File: src/rtl/hex_display_sweeper.sv
// Time-multiplexes one shared hex-to-7-segment decoder across NUM_DIGITS digits,
// capturing each decoded pattern into a per-digit output register.
module hex_display_sweeper #(
  parameter int NUM_DIGITS = 4,
  parameter int SCAN_DIV   = 50000
) (
  input  logic                    clk,
  input  logic                    reset,
  input  logic                    load,
  input  logic [4*NUM_DIGITS-1:0] value,
  input  logic                    blank_lz,
  output logic [3:0]              dec_sw,
  input  logic [6:0]              dec_hex,
  output logic [7*NUM_DIGITS-1:0] hex_flat,
  output logic                    busy,
  output logic                    done
);

  localparam int IW = (NUM_DIGITS > 1) ? $clog2(NUM_DIGITS) : 1;
  localparam int CW = (SCAN_DIV > 1) ? $clog2(SCAN_DIV) : 1;
  localparam logic [IW-1:0] IDX_LAST = IW'(NUM_DIGITS - 1);
  localparam logic [IW-1:0] IDX_ONE  = IW'(1);
  localparam logic [CW-1:0] DIV_LAST = CW'(SCAN_DIV - 1);
  localparam logic [CW-1:0] DIV_ONE  = CW'(1);
  localparam logic [IW+2:0] SEG_W    = (IW+3)'(7);

  typedef enum logic [1:0] {
    IDLE    = 2'd0,
    DRIVE   = 2'd1,
    CAPTURE = 2'd2
  } state_t;

  state_t                    state_r, state_nxt;
  logic [IW-1:0]             idx_r, idx_nxt;
  logic [4*NUM_DIGITS-1:0]   shadow_r, shadow_nxt;
  logic [4*NUM_DIGITS-1:0]   pbuf_r, pbuf_nxt;
  logic                      pend_r, pend_nxt;
  logic [NUM_DIGITS-1:0]     mask_r, mask_nxt;
  logic [3:0]                dec_sw_r, dec_sw_nxt;
  logic [7*NUM_DIGITS-1:0]   hex_r, hex_nxt;
  logic                      busy_r, busy_nxt;
  logic                      done_r, done_nxt;
  logic [CW-1:0]             div_r;
  logic                      tick_s;
  logic [IW+2:0]             off_s;

  // Digit i>=1 is blanked when it and every more significant nibble are zero.
  function automatic logic [NUM_DIGITS-1:0] lz_mask(input logic [4*NUM_DIGITS-1:0] v,
                                                    input logic en);
    logic zeros;
    zeros   = 1'b1;
    lz_mask = {NUM_DIGITS{1'b0}};
    for (int i = NUM_DIGITS - 1; i >= 1; i--) begin
      zeros      = zeros & (v[4*i +: 4] == 4'h0);
      lz_mask[i] = zeros & en;
    end
  endfunction

  function automatic logic [3:0] nibble_sel(input logic [4*NUM_DIGITS-1:0] v,
                                            input logic [IW-1:0] k);
    nibble_sel = v[{k, 2'b00} +: 4];
  endfunction

  assign tick_s = (div_r == DIV_LAST);

  // Free-running refresh divider.
  always_ff @(posedge clk or posedge reset) begin
    if (reset) begin
      div_r <= {CW{1'b0}};
    end else if (tick_s) begin
      div_r <= {CW{1'b0}};
    end else begin
      div_r <= div_r + DIV_ONE;
    end
  end

  // Sweep sequencing: next state plus next value of every registered output.
  always_comb begin
    state_nxt  = state_r;
    idx_nxt    = idx_r;
    shadow_nxt = shadow_r;
    pbuf_nxt   = pbuf_r;
    pend_nxt   = pend_r;
    mask_nxt   = mask_r;
    dec_sw_nxt = dec_sw_r;
    hex_nxt    = hex_r;
    busy_nxt   = busy_r;
    done_nxt   = 1'b0;
    off_s      = {3'b000, idx_r} * SEG_W;

    case (state_r)
      IDLE: begin
        if (load || pend_r || tick_s) begin
          if (load) begin
            shadow_nxt = value;
          end else if (pend_r) begin
            shadow_nxt = pbuf_r;
          end else begin
            shadow_nxt = shadow_r;
          end
          pend_nxt   = 1'b0;
          idx_nxt    = {IW{1'b0}};
          busy_nxt   = 1'b1;
          mask_nxt   = lz_mask(shadow_nxt, blank_lz);
          dec_sw_nxt = shadow_nxt[3:0];
          state_nxt  = DRIVE;
        end else begin
          state_nxt = IDLE;
        end
      end
      DRIVE: begin
        state_nxt = CAPTURE;
      end
      CAPTURE: begin
        if (mask_r[idx_r]) begin
          hex_nxt[off_s +: 7] = 7'h7F;
        end else begin
          hex_nxt[off_s +: 7] = dec_hex;
        end
        if (idx_r == IDX_LAST) begin
          busy_nxt  = 1'b0;
          done_nxt  = 1'b1;
          state_nxt = IDLE;
        end else begin
          idx_nxt    = idx_r + IDX_ONE;
          dec_sw_nxt = nibble_sel(shadow_r, idx_nxt);
          state_nxt  = DRIVE;
        end
      end
      default: begin
        state_nxt = IDLE;
        busy_nxt  = 1'b0;
      end
    endcase

    // A load arriving mid-sweep is deferred; only the latest one is kept.
    if (load && (state_r != IDLE)) begin
      pend_nxt = 1'b1;
      pbuf_nxt = value;
    end else begin
      pbuf_nxt = pbuf_nxt;
    end
  end

  // State and output registers.
  always_ff @(posedge clk or posedge reset) begin
    if (reset) begin
      state_r  <= IDLE;
      idx_r    <= {IW{1'b0}};
      shadow_r <= {(4*NUM_DIGITS){1'b0}};
      pbuf_r   <= {(4*NUM_DIGITS){1'b0}};
      pend_r   <= 1'b0;
      mask_r   <= {NUM_DIGITS{1'b0}};
      dec_sw_r <= 4'h0;
      hex_r    <= {NUM_DIGITS{7'h7F}};
      busy_r   <= 1'b0;
      done_r   <= 1'b0;
    end else begin
      state_r  <= state_nxt;
      idx_r    <= idx_nxt;
      shadow_r <= shadow_nxt;
      pbuf_r   <= pbuf_nxt;
      pend_r   <= pend_nxt;
      mask_r   <= mask_nxt;
      dec_sw_r <= dec_sw_nxt;
      hex_r    <= hex_nxt;
      busy_r   <= busy_nxt;
      done_r   <= done_nxt;
    end
  end

  assign dec_sw   = dec_sw_r;
  assign hex_flat = hex_r;
  assign busy     = busy_r;
  assign done     = done_r;

endmodule
File: config.mk
export PLATFORM = asap7
export DESIGN_NAME = hex_display_sweeper
export DESIGN_NICKNAME = d
export VERILOG_FILES = /design/src/rtl/hex_display_sweeper.sv
export SDC_FILE = /design/constraint.sdc
export NUM_CORES = 1
export LEC_CHECK = 0
export BUFFER_PORTS_ARGS = -buffer_cell BUFx2_ASAP7_75t_R
export CAP_MARGIN = 20
export CORE_ASPECT_RATIO = 0.75
export CORE_MARGIN = 1
export CORE_UTILIZATION = 55
export CORNER = WC
export DETAILED_ROUTE_END_ITERATION = 8
export PLACE_DENSITY_LB_ADDON = 0.08
export RECOVER_POWER = 50
export SLEW_MARGIN = 20
export SYNTH_ARGS = -nofsm -noshare
export SYNTH_HDL_FRONTEND = slang
export SYNTH_SLANG_ARGS = --single-unit
export TNS_END_PERCENT = 1
File: constraint.sdc
# times in ps, capacitances in fF
create_clock -name clk -period 1435 [get_ports clk]
set_clock_uncertainty 15 [all_clocks]
set_input_delay 215.25 -clock clk [delete_from_list [all_inputs] [get_ports clk]]
set_output_delay 215.25 -clock clk [all_outputs]
set_load 10 [all_outputs]
==> results.toml <==
[yosys]
ys_seq_area_share_pct = 49.0
synth_top_cell_area_share_pct = 49.0
syn_inst = 478
yosysWarnings = 1
yosysUniqueCellTypes = 35
netlist_area_um2 = 69.7
synth_top_cell_by_area = "DFFASRHQNx1"
ys_seq_elements = 90
ys_top_cells_by_area = "DFFASRHQNx1 (49%), OA21x2 (7.2%), NAND2x1 (6.0%)"
syn_area_per_cell_um2 = 0.146

[route]
num_vias = 4868
postRouteAntennaNets = 0
avgRoutedWirePerCell_um = 1.91
wl_um = 1330
viasPerCell = 7.02
drtIter0Drc = 188
drcViolationCount = 0
first_pass_iters = 4

[critical_path]
crit_family = "compound AO/OA/AOI/OAI gates"
worstPathArrival_ps = 658
crit_type = "in2reg"
crit_path_start_kind = "input port"
slowest_stage = "NAND2x1"
crit_top_cell = "NAND2x1"
path_max_fanout = 18
critical_path.max_stage_delay_ps = 130
r2r_cells = 5
end_kind = "flip-flop"
cp.required_ps = 1483
crit_chain = "BUFx2 -> INVx1 -> NAND2x1 -> AO21x1 -> NAND2x1 -> AO32x1"
crit_cells = 6
path_buf_inv = 2

[cells_and_area]
finalNetCount = 645
area_growth_pct = 15.2
n_antenna_cell = 0
design_area_um2 = 80.2
fin_util_pct = 65.5
final_cells = 693
final_layout_size_suffix_gt1_share_pct = 30.3

[floorplanning]
core_area_um2 = 122
num_rows = 35
ios = 61
dieArea_um2 = 176
die_h_um = 11.7
initial_utilization_pct = 56.9
die-width_um = 15.0

[sta]
slew_viol_final = 0
timing.fmax_mhz = 1640
whs_ps = 77.1
setup_viol = 0
relSlewSlack_pct = 31.8
hold_violations = 0
worst_pin_slew_ps = 218
period_minus_slack_ps = 610
setup_tns_ps = 0
fin_crit_sh_pct = 42.5
rsz0062_at_grt = "no"

[grt]
grt_max_degree = 60
first_global_vias = 4368
groute.usage.overall_pct = 9.38
grt_pass1_wl_um = 2150
gr-total-overflow = 0

[outcome]
status = "finished clean"

[clock_network]
ctsResizeCount = 0
clock_path_buffers = 2
cts_tree = "done"
postCtsSetupBuffers = 0
clkTransAtPathRegs_ps = 39
ctsHoldBuffers = 0
clkLatencyLatePin_ps = 94
clock-root-buffer = "BUFx4"
htreeDepth = 3
cts_buffers = 9
clock-sinks = 90

[pwr]
power_density_nw_per_um2 = 3760
max-vdd-ir-drop_mv = 1.09
leakagePower_uw = 0.711

[placement]
hpwl_um = 993
place_area_um2 = 78.4
io_buffers = 60
finalWeightedCongestion = 0.570
dp.cells = 675

[job]
maxCapViolCount = 0

[worst_hold_path]
whs_path_depth = 0
hp-class = "reg2reg"
## metal layers
| metal | vias up | routed length (um) | share of wire [%] | track usage, % |
|---|---|---|---|---|
| M4 | 50 | 167 | 13 | 3.16 |
| M5 | 2 | 45 | 3.4 | 2.53 |
| M6 | 0 | 0 | 0 | 0 |
| M3 | 363 | 592 | 45 | 16.6 |
| M7 | - | 0 | 0 | 0 |
| M1 | 1797 | - | - | - |
| M2 | 2656 | 521 | 39 | 24.1 |
## state kept, by name (all words and copies together), names as in the netlist
signal / flops
busy: 1
dec_sw: 4
div_r: 16
done: 1
hex_flat: 28
idx_r: 2
mask_r: 3
pbuf_r: 16
pend_r: 1
shadow_r: 16
state_r: 2
## worst register-to-register path: stages, from the launching register on
cell,delay (ps)
DFFASRHQNx1,125
NOR3x1,52
AND5x1,83
AO21x1,117
NAND2x1,117
AO32x1,80
## layout by cell type, fill, tap and decap left out, types with 3 or more instances in the layout
master | netlist | routed
AO211x2 | 4 | 4
TIEHIx1 | 1 | 90
AOI211x1 | 3 | 3
OA21x2 | 49 | 49
NAND2x1 | 48 | 48
OAI21x1 | 9 | 9
AO21x1 | 39 | 39
OR3x1 | 15 | 15
NOR2x1 | 7 | 7
AND2x2 | 14 | 14
AOI21x1 | 25 | 25
AND3x1 | 13 | 13
INVx1 | 64 | 65
BUFx2 | 25 | 69
XOR2x2 | 6 | 6
AO221x1 | 4 | 4
XNOR2x1 | 3 | 3
DFFASRHQNx1 | 90 | 90
OR2x2 | 10 | 10
BUFx4 | 0 | 9
OA211x2 | 16 | 16
AND4x1 | 14 | 14
## final timing paths
kind	to	startpoint	slack, ps
worst max register to register	mask_r[1]	div_r[0]	841
worst min register to register	div_r[0]	div_r[0]	77
worst min-delay path	div_r[0]	div_r[0]	77
worst max-delay path	mask_r[1]	load	825
max in group asynchronous	hex_flat[5]	reset	898
min in group asynchronous	div_r[2]	reset	136
## final cells by class
type / instances / area [um2]
inverters: 65 / 2.84
clock inverters: 3 / 0.248
clock buffers: 13 / 1.55
repair buffers: 68 / 4.96
multi-input cells: 294 / 30.6
flip-flops and latches: 90 / 34.1
fillers: 674 / 42.2
tie cells: 90 / 3.94
well taps: 70 / 2.04
## cells in the mapped netlist
cell          n
AO32x1        1
AND2x2       14
AND4x2        1
TIEHIx1       1
OR4x1         2
AO211x2       4
NAND2x1      48
AND4x1       14
AOI22x1       1
BUFx2        25
DFFASRHQNx1  90
AND2x4        1
NOR2x1        7
AOI211x1      3
AO21x1       39
AND3x1       13
NOR3x1        1
OA211x2      16
BUFx3         3
OR3x1        15
XNOR2x1       3
INVx2         1
OR5x1         2
INVx1        64
OR2x2        10
OR5x2         1
AND5x1        2
OAI21x1       9
OA21x2       49
AO31x2        1
XNOR2x2       1
XOR2x2        6
OR4x2         1
AO221x1       4
AOI21x1      25
## stage by stage
step,power [uW],setup slack (ps)
2_1_floorplan,246,581
3_3_place_gp,266,750
3_5_place_dp,268,734
4_1_cts,302,837
5_1_grt,312,814
6_report,302,825
## kinds of logic after synthesis
logic type	share of synthesized area (%)
xor gates and xnor gates	2.37
AOI/OAI and AO/OA	24.1
and+or+nand+nor	17.4
buffers and inverters	7.10
DFF	49.0
other	0.0628
## where the power goes
| part | leakage, uW | switching, uW | internal (uW) |
|---|---|---|---|
| registers | 0.215 | 16.2 | 87.4 |
| logic | 0.465 | 100 | 61.9 |
| clock network | 0.0305 | 19.2 | 16.1 |
| total | 0.711 | 136 | 165 |
No activity file was read; power rests on OpenSTA's default activity.
